### src/rtl/rl_pkg.sv
// rl_pkg: shared action width, Q-value width default and LFSR constants
package rl_pkg;
  localparam int ACT_W = 2;
  localparam int NUM_ACT = 4;
  localparam int QW_DEF = 32;
  // taps b15, b13, b12, b10 -> x^16+x^14+x^13+x^11+1
  localparam logic [15:0] LFSR_TAPS = 16'hB400;
  localparam logic [15:0] LFSR_INIT_VAL = 16'hACE1;
  function automatic logic [15:0] lfsr_next(input logic [15:0] v);
    return {v[14:0], ^(v & LFSR_TAPS)};
  endfunction
endpackage

### src/rtl/lfsr16.sv
// lfsr16: 16-bit Fibonacci LFSR with seed load (zero seed replaced by INIT)
//   clk, rst : clock, async active-high reset (value <= INIT)
//   adv      : advance one step
//   load     : load seed; wins over adv
//   seed     : seed value
//   value    : current LFSR state
module lfsr16 import rl_pkg::*; #(
  parameter logic [15:0] INIT = LFSR_INIT_VAL
) (
  input  logic        clk,
  input  logic        rst,
  input  logic        adv,
  input  logic        load,
  input  logic [15:0] seed,
  output logic [15:0] value
);
  always_ff @(posedge clk or posedge rst)
    if (rst) value <= INIT;
    else if (load) value <= (seed == '0) ? INIT : seed;
    else if (adv) value <= lfsr_next(value);
endmodule

### src/rtl/action_selector.sv
// action_selector: 2-stage max/min search over a 4-entry Q row plus epsilon-greedy action pick
//   clk, rst            : clock, async active-high reset
//   in_valid, Q0..Q3    : input row (signed Q-values)
//   epsilon             : exploration threshold (unsigned)
//   seed_load, seed     : LFSR reseed
//   out_valid           : results valid (latency 2)
//   Amax, Amin, Qmax    : greedy action, worst action, row maximum
//   A, explore          : chosen action, 1 when A came from the random draw
module action_selector import rl_pkg::*; #(
  parameter int QW = QW_DEF,
  parameter int EPS_W = 16,
  parameter logic [15:0] LFSR_INIT = LFSR_INIT_VAL
) (
  input  logic                    clk,
  input  logic                    rst,
  input  logic                    in_valid,
  input  logic signed [QW-1:0]    Q0,
  input  logic signed [QW-1:0]    Q1,
  input  logic signed [QW-1:0]    Q2,
  input  logic signed [QW-1:0]    Q3,
  input  logic [EPS_W-1:0]        epsilon,
  input  logic                    seed_load,
  input  logic [15:0]             seed,
  output logic                    out_valid,
  output logic [ACT_W-1:0]        Amax,
  output logic [ACT_W-1:0]        Amin,
  output logic signed [QW-1:0]    Qmax,
  output logic [ACT_W-1:0]        A,
  output logic                    explore
);
  localparam int CW = (EPS_W > 16) ? EPS_W : 16;
  logic [15:0] lfsr_v;
  logic v1;
  logic signed [QW-1:0] mx01, mx23, mn01, mn23;
  logic ix01, ix23, in01, in23;
  logic [15:0] rnd_q;
  logic [EPS_W-1:0] eps_q;
  logic hi_max, hi_min, explore_n;
  logic [ACT_W-1:0] amax_n, amin_n;
  logic signed [QW-1:0] qmax_n;

  // the row samples the pre-advance value; the LFSR steps on the same edge
  lfsr16 #(.INIT(LFSR_INIT)) u_lfsr (
    .clk  (clk),
    .rst  (rst),
    .adv  (in_valid),
    .load (seed_load),
    .seed (seed),
    .value(lfsr_v)
  );

  // strict compares keep the lower index on ties
  always_ff @(posedge clk or posedge rst)
    if (rst) begin
      v1 <= 1'b0;
      mx01 <= '0;
      mx23 <= '0;
      mn01 <= '0;
      mn23 <= '0;
      ix01 <= 1'b0;
      ix23 <= 1'b0;
      in01 <= 1'b0;
      in23 <= 1'b0;
      rnd_q <= '0;
      eps_q <= '0;
    end else begin
      v1 <= in_valid;
      if (in_valid) begin
        ix01 <= Q1 > Q0;
        mx01 <= (Q1 > Q0) ? Q1 : Q0;
        ix23 <= Q3 > Q2;
        mx23 <= (Q3 > Q2) ? Q3 : Q2;
        in01 <= Q1 < Q0;
        mn01 <= (Q1 < Q0) ? Q1 : Q0;
        in23 <= Q3 < Q2;
        mn23 <= (Q3 < Q2) ? Q3 : Q2;
        rnd_q <= lfsr_v;
        eps_q <= epsilon;
      end
    end

  always_comb begin
    hi_max = mx23 > mx01;
    hi_min = mn23 < mn01;
    amax_n = hi_max ? {1'b1, ix23} : {1'b0, ix01};
    amin_n = hi_min ? {1'b1, in23} : {1'b0, in01};
    qmax_n = hi_max ? mx23 : mx01;
    explore_n = CW'(rnd_q) < CW'(eps_q);
  end

  always_ff @(posedge clk or posedge rst)
    if (rst) begin
      out_valid <= 1'b0;
      Amax <= '0;
      Amin <= '0;
      Qmax <= '0;
      A <= '0;
      explore <= 1'b0;
    end else begin
      out_valid <= v1;
      if (v1) begin
        Amax <= amax_n;
        Amin <= amin_n;
        Qmax <= qmax_n;
        explore <= explore_n;
        A <= explore_n ? rnd_q[ACT_W-1:0] : amax_n;
      end
    end
endmodule

### config.mk
export PLATFORM = asap7
export DESIGN_NAME = action_selector
export DESIGN_NICKNAME = d
export VERILOG_FILES = /design/src/rtl/rl_pkg.sv /design/src/rtl/lfsr16.sv /design/src/rtl/action_selector.sv
export SDC_FILE = /design/constraint.sdc
export NUM_CORES = 1
export LEC_CHECK = 0
export ABC_CLOCK_PERIOD_IN_PS = 2450
export BUFFER_PORTS_ARGS = -buffer_cell BUFx2_ASAP7_75t_R
export CAP_MARGIN = 20
export CORE_AREA = 2 2 26.4 26.6
export CORNER = TC
export CTS_CLUSTER_DIAMETER = 40
export DETAILED_ROUTE_END_ITERATION = 10
export DIE_AREA = 0 0 28.4 28.6
export GPL_TIMING_DRIVEN = 0
export PLACE_DENSITY = 0.7
export SYNTH_ARGS = -nofsm -noshare
export SYNTH_HDL_FRONTEND = slang
export SYNTH_SLANG_ARGS = --single-unit
### constraint.sdc
# times in ps, capacitances in fF
create_clock -name clk -period 2450 [get_ports clk]
set_clock_uncertainty 20 [all_clocks]
set_input_delay 122.5 -clock clk [delete_from_list [all_inputs] [get_ports clk]]
set_output_delay 122.5 -clock clk [all_outputs]
set_load 1 [all_outputs]
==> insert_results.sql, run 1 <==
INSERT INTO impl_metrics (metric_group, metric, value, unit) VALUES
('status', 'status', 'complete, no violations', ''),
('timing', 'fmax', '2000', 'MHz'),
('clock_network', 'cts.sink_count', '221', ''),
('synth', 'syn-mean-instance-area', '0.138', 'µm²'),
('detailed_routing', 'postRouteWirelength', '7220', 'µm'),
('clock_network', 'holdBufCountCts', '0', ''),
('global_route', 'grt_max_degree', '52', ''),
('detailed_routing', 'drt_first_pass_iters', '5', ''),
('timing', 'grt_setup_unrepaired', 'no', ''),
('cells_and_area', 'design.final.nets', '2313', ''),
('critical_path', 'data_required_time_of_the_critical_path', '2491', 'ps'),
('job', 'cap_viol_max_count', '0', ''),
('timing', 'setup_viol', '0', ''),
('power', 'power.density', '1280', 'nW/µm²'),
('timing', 'finalCriticalPeriod', '501', 'ps'),
('timing', 'tns', '0', 'ps'),
('detailed_routing', 'route.detailed.vias_per_inst', '8.33', ''),
('floorplan', 'chipHeight', '28.6', 'µm'),
('clock_network', 'clock_tree.root_cell', 'BUFx8_ASAP7_75t_R', ''),
('critical_path', 'worst_setup_path_start_kind', 'flop', ''),
('synth', 'ys_warn_count', '1', ''),
('synth', 'ys_ff_latch', '221', ''),
('timing', 'worst_pin_slew', '145', 'ps'),
('critical_path', 'critical_path_peak_fanout', '10', ''),
('synth', 'postSynth.asyncResetShare', '1.00', ''),
('floorplan', 'core', '590', 'µm²'),
('power', 'vdd.ir_drop.worst', '0.490', 'mV'),
('clock_network', 'tritoncts', 'done', ''),
('placed_design', 'dpl_worst_slack', '1916', 'ps'),
('cells_and_area', 'sequential_cell_area', '83.8', 'µm²'),
('min_path', 'worst_hold_path_type', 'in2reg', ''),
('global_route', 'grt_pass1_wl', '10300', 'µm'),
('cells_and_area', 'area_growth_syn_to_layout', '15.8', '%'),
('placed_design', 'detailed_place_hpwl', '5770', 'µm'),
('synth', 'seq_area_frac_synth', '0.356', ''),
('timing', 'finalCritPeriodShare', '0.205', ''),
('floorplan', 'chipWidth', '28.4', 'µm'),
('critical_path', 'setup.worst_path.end_class', 'flop', ''),
('floorplan', 'design.die.area', '812', 'µm²'),
('detailed_routing', 'drc_errors', '0', ''),
('critical_path', 'crit_type', 'reg2reg', ''),
('timing', 'hold_violations', '0', ''),
('placed_design', 'place_congestion', '0.612', ''),
('synth', 'synth_flop_cell', 'DFFASRHQNx1_ASAP7_75t_R', ''),
('clock_network', 'clock_tree.buffer_depth', '3', ''),
('cells_and_area', 'final-instance-count-excl-fill', '2338', ''),
('floorplan', 'initial_utilization', '0.399', ''),
('synth', 'post_synth_num_cell_types', '42', ''),
('cells_and_area', 'antenna_diode_count', '0', ''),
('cells_and_area', 'layout-drive-gt1-share', '0.357', ''),
('timing', 'setup_ws', '1949', 'ps'),
('detailed_routing', 'drtAntennaViolNets', '0', ''),
('synth', 'netlist_instances', '1707', ''),
('critical_path', 'cp.arrival', '542', 'ps'),
('clock_network', 'htreeDepth', '1', ''),
('global_route', 'overflow', '0', ''),
('global_route', 'gr-usage-all-layers', '0.102', ''),
('clock_network', 'cts.repair.resized', '0', ''),
('timing', 'relSlewSlack', '0.548', ''),
('cells_and_area', 'multiInputGateArea', '132', 'µm²'),
('power', 'cellLeakagePower', '176', 'nW'),
('placed_design', 'port-buffer-count', '201', ''),
('global_route', 'first_global_vias', '17100', ''),
('detailed_routing', 'dr_total_vias', '19500', ''),
('timing', 'finalMaxSlewViolations', '0', ''),
('floorplan', 'io_pins', '204', ''),
('cells_and_area', 'fillCellCount', '2953', ''),
('clock_network', 'cts_setup_buffers', '0', ''),
('detailed_routing', 'initial_drt_markers', '618', ''),
('floorplan', 'floorplan.rows', '90', ''),
('placed_design', 'placed_cell_count', '2312', ''),
('synth', 'mappedNetlistArea', '235', 'µm²'),
('clock_network', 'clock_latency', '88', 'ps'),
('clock_network', 'clkTransAtPathRegs', '17', 'ps'),
('detailed_routing', 'detail_route.wl_per_cell', '3.09', 'µm'),
('clock_network', 'cts_buffers', '15', '');
## logic make-up after synthesis
| kind of cell | synth area share |
|---|---|
| AOI/OAI and AO/OA | 0.289 |
| xor gates and xnor gates | 0.0540 |
| adders and majority gates | 0.0123 |
| buffers and inverters | 0.0842 |
| DFF | 0.356 |
| other | 0.000186 |
| and+or+nand+nor | 0.205 |
## synth_stat cells (all sizes together) (43+ instances only)
cell / n / area, µm²
DFFASRHQN: 221 / 83.8
OA211: 104 / 12.1
OA21: 56 / 5.72
AND4: 71 / 7.25
AO21: 68 / 5.96
AO221: 46 / 6.71
NAND2: 147 / 12.9
OR3: 43 / 3.76
AND2: 74 / 6.47
NOR2: 60 / 5.25
BUF: 122 / 9.23
INV: 242 / 10.6
AND3: 77 / 6.74
AOI221: 68 / 13.9
XNOR2: 55 / 8.85
## sequential cells by signal (all words and copies together) (netlist names)
name	flops
explore	1
u_lfsr.value	16
out_valid	1
in23	1
mn23	32
A	2
Qmax	32
eps_q	16
rnd_q	16
mx23	32
mn01	32
v1	1
ix23	1
Amin	2
in01	1
ix01	1
mx01	32
Amax	2
## cell type report
class,count,area share
multi-input combinational,1121,0.483
clock inverter,5,0.00278
clock buffer,21,0.0194
inverter,242,0.0390
tap,180,0.0193
tie,221,0.0355
buffer,122,0.0339
sequential,221,0.307
timing repair buffer,205,0.0597
## power by group
part           internal (mW)  switching (mW)  total (mW)
clock                 0.0462          0.0416      0.0879
combinational         0.0614          0.0621       0.124
sequential             0.117          0.0204       0.137
## worst max-delay path: stages (launching register included)
cell,delay (ps)
DFFASRHQNx1_ASAP7_75t_R,85
XOR2x2_ASAP7_75t_R,37
OR4x1_ASAP7_75t_R,46
OR4x1_ASAP7_75t_R,46
OR4x1_ASAP7_75t_R,56
OAI22x1_ASAP7_75t_R,34
AO211x2_ASAP7_75t_R,52
NAND2x2_ASAP7_75t_R,35
BUFx6f_ASAP7_75t_R,34
AOI221x1_ASAP7_75t_R,20
## through the flow
stage / util / cell area, µm² / hold WS (ps) / total power [mW]
2_1_floorplan: - / 245 / 34.1 / 0.230
3_3_place_gp: 0.449 / 265 / 37.5 / 0.261
3_5_place_dp: 0.451 / 267 / 37.8 / 0.262
4_1_cts: 0.462 / 273 / 15.3 / 0.348
5_1_grt: 0.462 / 273 / 12.6 / 0.359
6_report: 0.462 / 273 / 18.4 / 0.349
## layout by cell type (no fill, tap or decap), types with 43 or more instances in the layout
| master | count |
|---|---|
| OR3x1_ASAP7_75t_R | 43 |
| DFFASRHQNx1_ASAP7_75t_R | 221 |
| OA211x2_ASAP7_75t_R | 104 |
| OA21x2_ASAP7_75t_R | 56 |
| AND3x1_ASAP7_75t_R | 77 |
| TIEHIx1_ASAP7_75t_R | 221 |
| INVx1_ASAP7_75t_R | 241 |
| AO21x1_ASAP7_75t_R | 67 |
| AND4x1_ASAP7_75t_R | 71 |
| AND2x2_ASAP7_75t_R | 74 |
| XNOR2x2_ASAP7_75t_R | 53 |
| AO221x1_ASAP7_75t_R | 46 |
| NAND2x1_ASAP7_75t_R | 146 |
| BUFx2_ASAP7_75t_R | 314 |
| AOI221x1_ASAP7_75t_R | 68 |
| NOR2x1_ASAP7_75t_R | 60 |
## routing by layer
| layer | part of all wire | global-route usage | vias up | wire (µm) |
|---|---|---|---|---|
| M3 | 0.47 | 0.200 | 1649 | 3380 |
| M2 | 0.33 | 0.232 | 10800 | 2420 |
| M1 | - | - | 6777 | - |
| M4 | 0.14 | 0.0326 | 242 | 1030 |
| M7 | 0.0011 | 0.00102 | - | 8 |
| M6 | 0.00014 | 0 | 4 | 1 |
| M5 | 0.052 | 0.0339 | 10 | 378 |
## path summary, 6_finish.rpt
kind	from	endpoint	cells past startpoint	slack [ps]
max	mx01[21]	Qmax[1]	9	1949
min in group asynchronous	rst	Qmax[23]	2	37
max in group asynchronous	rst	u_lfsr.value[11]	4	2191
max reg2reg	mx01[21]	Qmax[1]	9	1949
min	in_valid	v1	1	18
min reg2reg	Qmax[31]	Qmax[31]	1	37
No activity file was read; power rests on OpenSTA's default activity.
==> run 2: changes to the inputs <==
--- a/config.mk
+++ b/config.mk
@@ -5,7 +5,7 @@
 export SDC_FILE = /design/constraint.sdc
 export NUM_CORES = 1
 export LEC_CHECK = 0
-export ABC_CLOCK_PERIOD_IN_PS = 2450
+export ABC_CLOCK_PERIOD_IN_PS = 450
 export BUFFER_PORTS_ARGS = -buffer_cell BUFx2_ASAP7_75t_R
 export CAP_MARGIN = 20
 export CORE_AREA = 2 2 26.4 26.6
@@ -14,7 +14,7 @@
 export DETAILED_ROUTE_END_ITERATION = 10
 export DIE_AREA = 0 0 28.4 28.6
 export GPL_TIMING_DRIVEN = 0
-export PLACE_DENSITY = 0.7
+export PLACE_DENSITY = 0.72
 export SYNTH_ARGS = -nofsm -noshare
 export SYNTH_HDL_FRONTEND = slang
 export SYNTH_SLANG_ARGS = --single-unit
==> constraint.sdc (replaced) <==
# times in ps, capacitances in fF
create_clock -name clk -period 450 [get_ports clk]
set_clock_uncertainty 20 [all_clocks]
set_input_delay 22.5 -clock clk [delete_from_list [all_inputs] [get_ports clk]]
set_output_delay 22.5 -clock clk [all_outputs]
set_load 1 [all_outputs]
==> run 2 against run 1 <==
Net effect: critical path depth stayed put; count of clock-buffer cells in the layout down 1; wire length is 7.8% higher; sequential power rose to 5.5 times the previous value; hold slack worse by 18 ps; critical endpoint is now Qmax[12]; largest power group is now combinational cells.
==> insert_results.sql, run 2 (synthesis gave the netlist of run 1 again) <==
INSERT INTO impl_metrics (metric_group, metric, value, unit) VALUES
('global_route', 'grt_max_degree', '82', ''),
('floorplan', 'design.die.area', '812', 'µm²'),
('floorplan', 'core', '590', 'µm²'),
('detailed_routing', 'postRouteWirelength', '7780', 'µm'),
('timing', 'hold_slack', '0.666', 'ps'),
('global_route', 'overflow', '0', ''),
('floorplan', 'chipWidth', '28.4', 'µm'),
('cells_and_area', 'multiInputGateArea', '132', 'µm²'),
('cells_and_area', 'fillCellCount', '2928', ''),
('detailed_routing', 'dr_total_vias', '22000', ''),
('cells_and_area', 'sequential_cell_area', '83.8', 'µm²'),
('timing', 'hold_violations', '0', ''),
('clock_network', 'clock_latency', '86', 'ps'),
('cells_and_area', 'layout.cells.most_common_list', 'BUFx2_ASAP7_75t_R (781), INVx1_ASAP7_75t_R (241), DFFASRHQNx1_ASAP7_75t_R (221), TIEHIx1_ASAP7_75t_R (221), NAND2x1_ASAP7_75t_R (146)', ''),
('clock_network', 'clock_tree.buffer_depth', '3', ''),
('placed_design', 'place_congestion', '0.613', ''),
('detailed_routing', 'drc_errors', '0', ''),
('clock_network', 'tritoncts', 'done', ''),
('power', 'power.density', '6480', 'nW/µm²'),
('cells_and_area', 'mostFrequentLayoutCell', 'BUFx2_ASAP7_75t_R', ''),
('clock_network', 'clkTransAtPathRegs', '16', 'ps'),
('critical_path', 'r2r-start', 'mx23[22]', ''),
('critical_path', 'worst_setup_path_start_kind', 'flop', ''),
('critical_path', 'crit_type', 'reg2reg', ''),
('cells_and_area', 'final_area', '307', 'µm²'),
('critical_path', 'cp_slowest_cell', 'DFFASRHQNx1_ASAP7_75t_R', ''),
('cells_and_area', 'layout-drive-gt1-share', '0.475', ''),
('cells_and_area', 'design.final.nets', '2797', ''),
('detailed_routing', 'm4WireLength', '1090', 'µm'),
('cells_and_area', 'area_growth_syn_to_layout', '30.6', '%'),
('power', 'cellLeakagePower', '210', 'nW'),
('timing', 'setup_viol', '0', ''),
('floorplan', 'chipHeight', '28.6', 'µm'),
('global_route', 'first_global_vias', '20000', ''),
('placed_design', 'placed_cell_count', '2310', ''),
('job', 'cap_viol_max_count', '0', ''),
('critical_path', 'cp.arrival', '499', 'ps'),
('critical_path', 'regToRegSetupSlack', '6', 'ps'),
('critical_path', 'data_required_time_of_the_critical_path', '504', 'ps'),
('cells_and_area', 'antenna_diode_count', '0', ''),
('placed_design', 'dpl_cell_area', '266', 'µm²'),
('global_route', 'grt_pass1_wl', '11400', 'µm'),
('detailed_routing', 'detail_route.wl_per_cell', '2.76', 'µm'),
('detailed_routing', 'drt_first_pass_iters', '5', ''),
('placed_design', 'detailed_place_hpwl', '5720', 'µm'),
('clock_network', 'clock_tree.root_cell', 'BUFx8_ASAP7_75t_R', ''),
('floorplan', 'io_pins', '204', ''),
('power', 'power', '1.99', 'mW'),
('critical_path', 'cp_common_cell', 'OR4x1_ASAP7_75t_R', ''),
('critical_path', 'crit_family', 'simple AND/OR/NAND/NOR gates', ''),
('detailed_routing', 'detail_route_m3_wl', '3900', 'µm'),
('critical_path', 'critical_path_peak_fanout', '10', ''),
('critical_path', 'beginning_of_the_critical_path', 'mx23[22]', ''),
('global_route', 'gr-usage-all-layers', '0.110', ''),
('timing', 'fmax', '2250', 'MHz'),
('detailed_routing', 'initial_drt_markers', '505', ''),
('min_path', 'worst_hold_path_type', 'in2async', ''),
('detailed_routing', 'm2_length', '2490', 'µm'),
('status', 'status', 'complete, no violations', ''),
('floorplan', 'floorplan.rows', '90', ''),
('critical_path', 'worst_r2r_path_depth', '9', ''),
('critical_path', 'crit-reg2reg-capture', 'Qmax[12]', ''),
('critical_path', 'cpPeakStageDelay', '78', 'ps'),
('critical_path', 'setup.worst_path.end_class', 'flop', ''),
('timing', 'finalCritPeriodShare', '0.988', ''),
('clock_network', 'htreeDepth', '1', ''),
('floorplan', 'initial_utilization', '0.399', ''),
('detailed_routing', 'drtAntennaViolNets', '0', ''),
('clock_network', 'cts_buffers', '15', ''),
('timing', 'grt_setup_unrepaired', 'yes', ''),
('timing', 'finalMaxSlewViolations', '0', ''),
('critical_path', 'worstPathBufferInverterCount', '1', ''),
('timing', 'finalCriticalPeriod', '444', 'ps'),
('placed_design', 'port-buffer-count', '201', ''),
('critical_path', 'path_cells', 'XOR2x2 > OR4x1 > OR4x1 > OR4x1 > OAI22x1 > AO211x2 > BUFx2 > AND4x1 > AOI221x1', ''),
('power', 'vdd.ir_drop.worst', '3.09', 'mV'),
('clock_network', 'cts.sink_count', '221', ''),
('timing', 'worst_pin_slew', '200', 'ps'),
('timing', 'relSlewSlack', '0.376', ''),
('detailed_routing', 'route.detailed.vias_per_inst', '7.80', ''),
('cells_and_area', 'final-instance-count-excl-fill', '2821', ''),
('cells_and_area', 'fin_util', '0.521', '');
## run 2: report_power, final
group          leakage (nW)  switching, mW  internal [mW]
clock network          8.47          0.219          0.245
registers              41.0          0.112          0.638
logic                   161          0.368          0.409
## run 2: worst max path at each step
| stage | to | slack [ps] | cells after the start |
|---|---|---|---|
| 6_report | Qmax[12] | 6 | 9 |
| 5_1_grt | Qmax[25] | -7 | 9 |
| 4_1_cts | Qmax[12] | 0.5 | 9 |
| 3_5_place_dp | A[0] | -10 | 9 |
| 3_3_place_gp | u_lfsr.value[11] | -23 | 2 |
| 2_1_floorplan | A[0] | 35 | 9 |
## run 2: what timing repair did
item,in CTS,in global routing
pin swaps,2,0
endpoints found under the hold margin,222,2
endpoints found under the setup margin,31,32
hold buffers,469,2
setup buffers,8,7
## run 2: final cells by class
class	instances	area share
Clock inverter	5	0.00213
Sequential cell	221	0.272
Timing Repair Buffer	689	0.167
Tie cell	221	0.0314
Multi-Input combinational cell	1121	0.428
Tap cell	180	0.0171
Buffer	122	0.0301
Inverter	242	0.0347
Clock buffer	20	0.0168
## run 2: metal layers
layer | part of all wire | GRT usage | up-vias
M5 | 0.039 | 0.0262 | 4
M1 | - | - | 7744
M7 | 0 | 0 | -
M3 | 0.50 | 0.237 | 2037
M6 | 0 | 0 | 0
M4 | 0.14 | 0.0315 | 244
M2 | 0.32 | 0.240 | 12000
## run 2: worst register-to-register path, stage by stage (launching register included)
cell and delay [ps]:
DFFASRHQNx1_ASAP7_75t_R 78, XOR2x2_ASAP7_75t_R 40, OR4x1_ASAP7_75t_R 39, OR4x1_ASAP7_75t_R 41, OR4x1_ASAP7_75t_R 50, OAI22x1_ASAP7_75t_R 27, AO211x2_ASAP7_75t_R 43, BUFx2_ASAP7_75t_R 41
AND4x1_ASAP7_75t_R 41, AOI221x1_ASAP7_75t_R 16
## run 2: through the flow
| step | setup slack, ps | setup TNS, ps |
|---|---|---|
| 5_1_grt | -6.88 | -74.5 |
| 2_1_floorplan | 35.1 | 0 |
| 3_3_place_gp | -22.7 | -227 |
| 6_report | 5.57 | 0 |
| 4_1_cts | 0.532 | 0 |
| 3_5_place_dp | -9.72 | -94.2 |
==> run 3: changes to the inputs <==
--- a/config.mk
+++ b/config.mk
@@ -14,7 +14,7 @@
 export DETAILED_ROUTE_END_ITERATION = 10
 export DIE_AREA = 0 0 28.4 28.6
 export GPL_TIMING_DRIVEN = 0
-export PLACE_DENSITY = 0.72
+export PLACE_DENSITY = 0.74
 export SYNTH_ARGS = -nofsm -noshare
 export SYNTH_HDL_FRONTEND = slang
 export SYNTH_SLANG_ARGS = --single-unit
==> run 3 against run 2 <==
Net effect: the flow now finishes with violations (setup timing); fmax decreased by 1.4%; global-route usage about the same; via count increased by 0.23%; hold slack got worse by 0.29 ps; core utilization increased by 0.20 points; count of clock-buffer cells in the layout increased by 2; flip-flop and latch count unchanged; sequential share of layout area decreased by 0.10 points; combinational power increased by 2%; worst setup slack got worse by 6.3 ps; cell area increased by 0.37%; register-to-register slack got worse by 6 ps.
==> insert_results.sql, run 3 (synthesis gave the netlist of run 1 again) <==
INSERT INTO impl_metrics (metric_group, metric, value, unit) VALUES
('timing', 'finalCriticalPeriod', '451', 'ps'),
('global_route', 'grt_pass1_wl', '11400', 'µm'),
('cells_and_area', 'area_growth_syn_to_layout', '31.1', '%'),
('timing', 'hold_violations', '0', ''),
('timing', 'tns', '-0.768', 'ps'),
('cells_and_area', 'fillCellCount', '2815', ''),
('floorplan', 'chipWidth', '28.4', 'µm'),
('global_route', 'first_global_vias', '19800', ''),
('global_route', 'grt_max_degree', '64', ''),
('detailed_routing', 'postRouteWirelength', '7820', 'µm'),
('clock_network', 'tritoncts', 'done', ''),
('floorplan', 'floorplan.rows', '90', ''),
('critical_path', 'worst_setup_path_start_kind', 'flop', ''),
('floorplan', 'chipHeight', '28.6', 'µm'),
('critical_path', 'worstPathBufferInverterCount', '3', ''),
('detailed_routing', 'initial_drt_markers', '680', ''),
('placed_design', 'detailed_place_hpwl', '5700', 'µm'),
('cells_and_area', 'final-instance-count-excl-fill', '2833', ''),
('power', 'vdd.ir_drop.worst', '2.75', 'mV'),
('clock_network', 'htreeDepth', '1', ''),
('detailed_routing', 'drt_first_pass_iters', '6', ''),
('timing', 'worst_pin_slew', '214', 'ps'),
('cells_and_area', 'design.final.nets', '2810', ''),
('clock_network', 'clock_latency', '86', 'ps'),
('min_path', 'worst_hold_path_type', 'in2reg', ''),
('critical_path', 'regToRegSetupSlack', '-0.8', 'ps'),
('global_route', 'overflow', '0', ''),
('floorplan', 'core', '590', 'µm²'),
('placed_design', 'dpl_worst_slack', '-28.2', 'ps'),
('cells_and_area', 'final_area', '309', 'µm²'),
('global_route', 'gr-usage-all-layers', '0.111', ''),
('cells_and_area', 'layout-drive-gt1-share', '0.477', ''),
('detailed_routing', 'route.detailed.vias_per_inst', '7.79', ''),
('floorplan', 'io_pins', '204', ''),
('placed_design', 'port-buffer-count', '201', ''),
('critical_path', 'critical_path_peak_fanout', '10', ''),
('critical_path', 'cp_slowest_cell', 'DFFASRHQNx1_ASAP7_75t_R', ''),
('detailed_routing', 'highest-signal-layer', 'M6', ''),
('detailed_routing', 'drc_errors', '0', ''),
('timing', 'grt_setup_unrepaired', 'yes', ''),
('cells_and_area', 'antenna_diode_count', '0', ''),
('clock_network', 'clock_tree.buffer_depth', '3', ''),
('cells_and_area', 'layout.cells.most_common_list', 'BUFx2_ASAP7_75t_R (785), INVx1_ASAP7_75t_R (241), DFFASRHQNx1_ASAP7_75t_R (221), TIEHIx1_ASAP7_75t_R (221), NAND2x1_ASAP7_75t_R (146)', ''),
('cells_and_area', 'mostFrequentLayoutCell', 'BUFx2_ASAP7_75t_R', ''),
('timing', 'setup_ws', '-0.768', 'ps'),
('detailed_routing', 'dr_total_vias', '22100', ''),
('floorplan', 'initial_utilization', '0.399', ''),
('timing', 'finalCritPeriodShare', '1.00', ''),
('detailed_routing', 'm2_length', '2340', 'µm'),
('critical_path', 'path_cells', 'XOR2x2 > OR4x1 > OR4x1 > BUFx3 > OR3x1 > OAI22x1 > AO211x2 > BUFx3 > BUFx4f > AND4x1 > AOI221x1', ''),
('critical_path', 'crit_family', 'simple AND/OR/NAND/NOR gates', ''),
('timing', 'relSlewSlack', '0.330', ''),
('placed_design', 'placed_cell_count', '2311', ''),
('status', 'status', 'finished, violations left', ''),
('clock_network', 'clkTransAtPathRegs', '18', 'ps'),
('status', 'violations_in_the_final_reports', 'setup timing', ''),
('critical_path', 'cp.arrival', '504', 'ps'),
('critical_path', 'data_required_time_of_the_critical_path', '503', 'ps'),
('detailed_routing', 'detail_route.wl_per_cell', '2.76', 'µm'),
('critical_path', 'setup.worst_path.end_class', 'flop', ''),
('placed_design', 'place_congestion', '0.623', ''),
('clock_network', 'cts_buffers', '14', ''),
('timing', 'setup_viol', '1', ''),
('critical_path', 'crit_type', 'reg2reg', ''),
('detailed_routing', 'detail_route_m3_wl', '3930', 'µm'),
('timing', 'finalMaxSlewViolations', '0', ''),
('placed_design', 'dpl_cell_area', '266', 'µm²'),
('job', 'cap_viol_max_count', '0', ''),
('clock_network', 'cts.sink_count', '221', ''),
('power', 'cellLeakagePower', '213', 'nW'),
('timing', 'fmax', '2220', 'MHz'),
('clock_network', 'clock_tree.root_cell', 'BUFx8_ASAP7_75t_R', ''),
('floorplan', 'design.die.area', '812', 'µm²'),
('power', 'power.density', '6430', 'nW/µm²'),
('power', 'power', '1.98', 'mW'),
('critical_path', 'cpPeakStageDelay', '73', 'ps'),
('detailed_routing', 'm4WireLength', '1230', 'µm'),
('detailed_routing', 'drtAntennaViolNets', '0', '');
## run 3: changes by cell type in the layout (fill, tap and decap cells not counted)
| cell | previous run | this run |
|---|---|---|
| BUFx3_ASAP7_75t_R | 25 | 34 |
| BUFx10_ASAP7_75t_R | 1 | 2 |
| INVx5_ASAP7_75t_R | 1 | 0 |
| BUFx24_ASAP7_75t_R | 2 | 3 |
| BUFx2_ASAP7_75t_R | 781 | 785 |
| INVx3_ASAP7_75t_R | 2 | 0 |
| CKINVDCx5p33_ASAP7_75t_R | 1 | 0 |
| BUFx8_ASAP7_75t_R | 7 | 3 |
| BUFx4f_ASAP7_75t_R | 0 | 1 |
| BUFx6f_ASAP7_75t_R | 3 | 7 |
## run 3: area by class of cell
type / count / area (µm²) / share of cell area
buffer: 122 / 9.43 / 0.0306
clock buffer: 22 / 5.15 / 0.0167
clock inverter: 1 / 0.0875 / 0.000283
inverter: 242 / 10.7 / 0.0345
multi-input combinational: 1121 / 132 / 0.427
sequential: 221 / 83.8 / 0.271
tap: 180 / 5.25 / 0.0170
tie: 221 / 9.67 / 0.0313
timing repair buffer: 703 / 52.9 / 0.171
## run 3: path summary, 6_finish.rpt
check / startpoint / endpoint / depth (start not counted)
max reg2reg: mx01[11] / Qmax[7] / 11
max in group asynchronous: rst / mn23[6] / 7
min reg2reg: A[1] / A[1] / 1
min in group asynchronous: rst / out_valid / 7
max: mx01[11] / Qmax[7] / 11
min: Q1[18] / mn01[18] / 4
## run 3: worst min-delay path: stages
cell	delay [ps]
BUFx2_ASAP7_75t_R	21
OR2x2_ASAP7_75t_R	23
OR3x1_ASAP7_75t_R	15
OA211x2_ASAP7_75t_R	22
## run 3: power by group
group / internal [mW] / leakage, nW / switching, mW
combinational: 0.416 / 164 / 0.378
sequential: 0.637 / 41.0 / 0.107
clock: 0.236 / 7.91 / 0.210
total: 1.29 / 213 / 0.694
## run 3: stage by stage
step | utilization | hold WS (ps)
floorplan | - | -7.88
global placement | 0.449 | 9.51
detailed placement | 0.451 | 9.63
CTS | 0.521 | 0.113
global route | 0.523 | 0.433
finish | 0.523 | 0.372
## run 3: repair_timing
item                       CTS  global route
cloned                       0             2
setup endpoints to repair   32            33
resized for setup            2            11
setup buffers               20             5
pin swaps                    2             9
hold buffers               472             0
hold endpoints to repair   319             0
## run 3: metal layers
layer,track usage,vias up
M6,0,0
M7,0,-
M4,0.0354,255
M1,-,7768
M5,0.0274,4
M3,0.238,2183
M2,0.237,11800
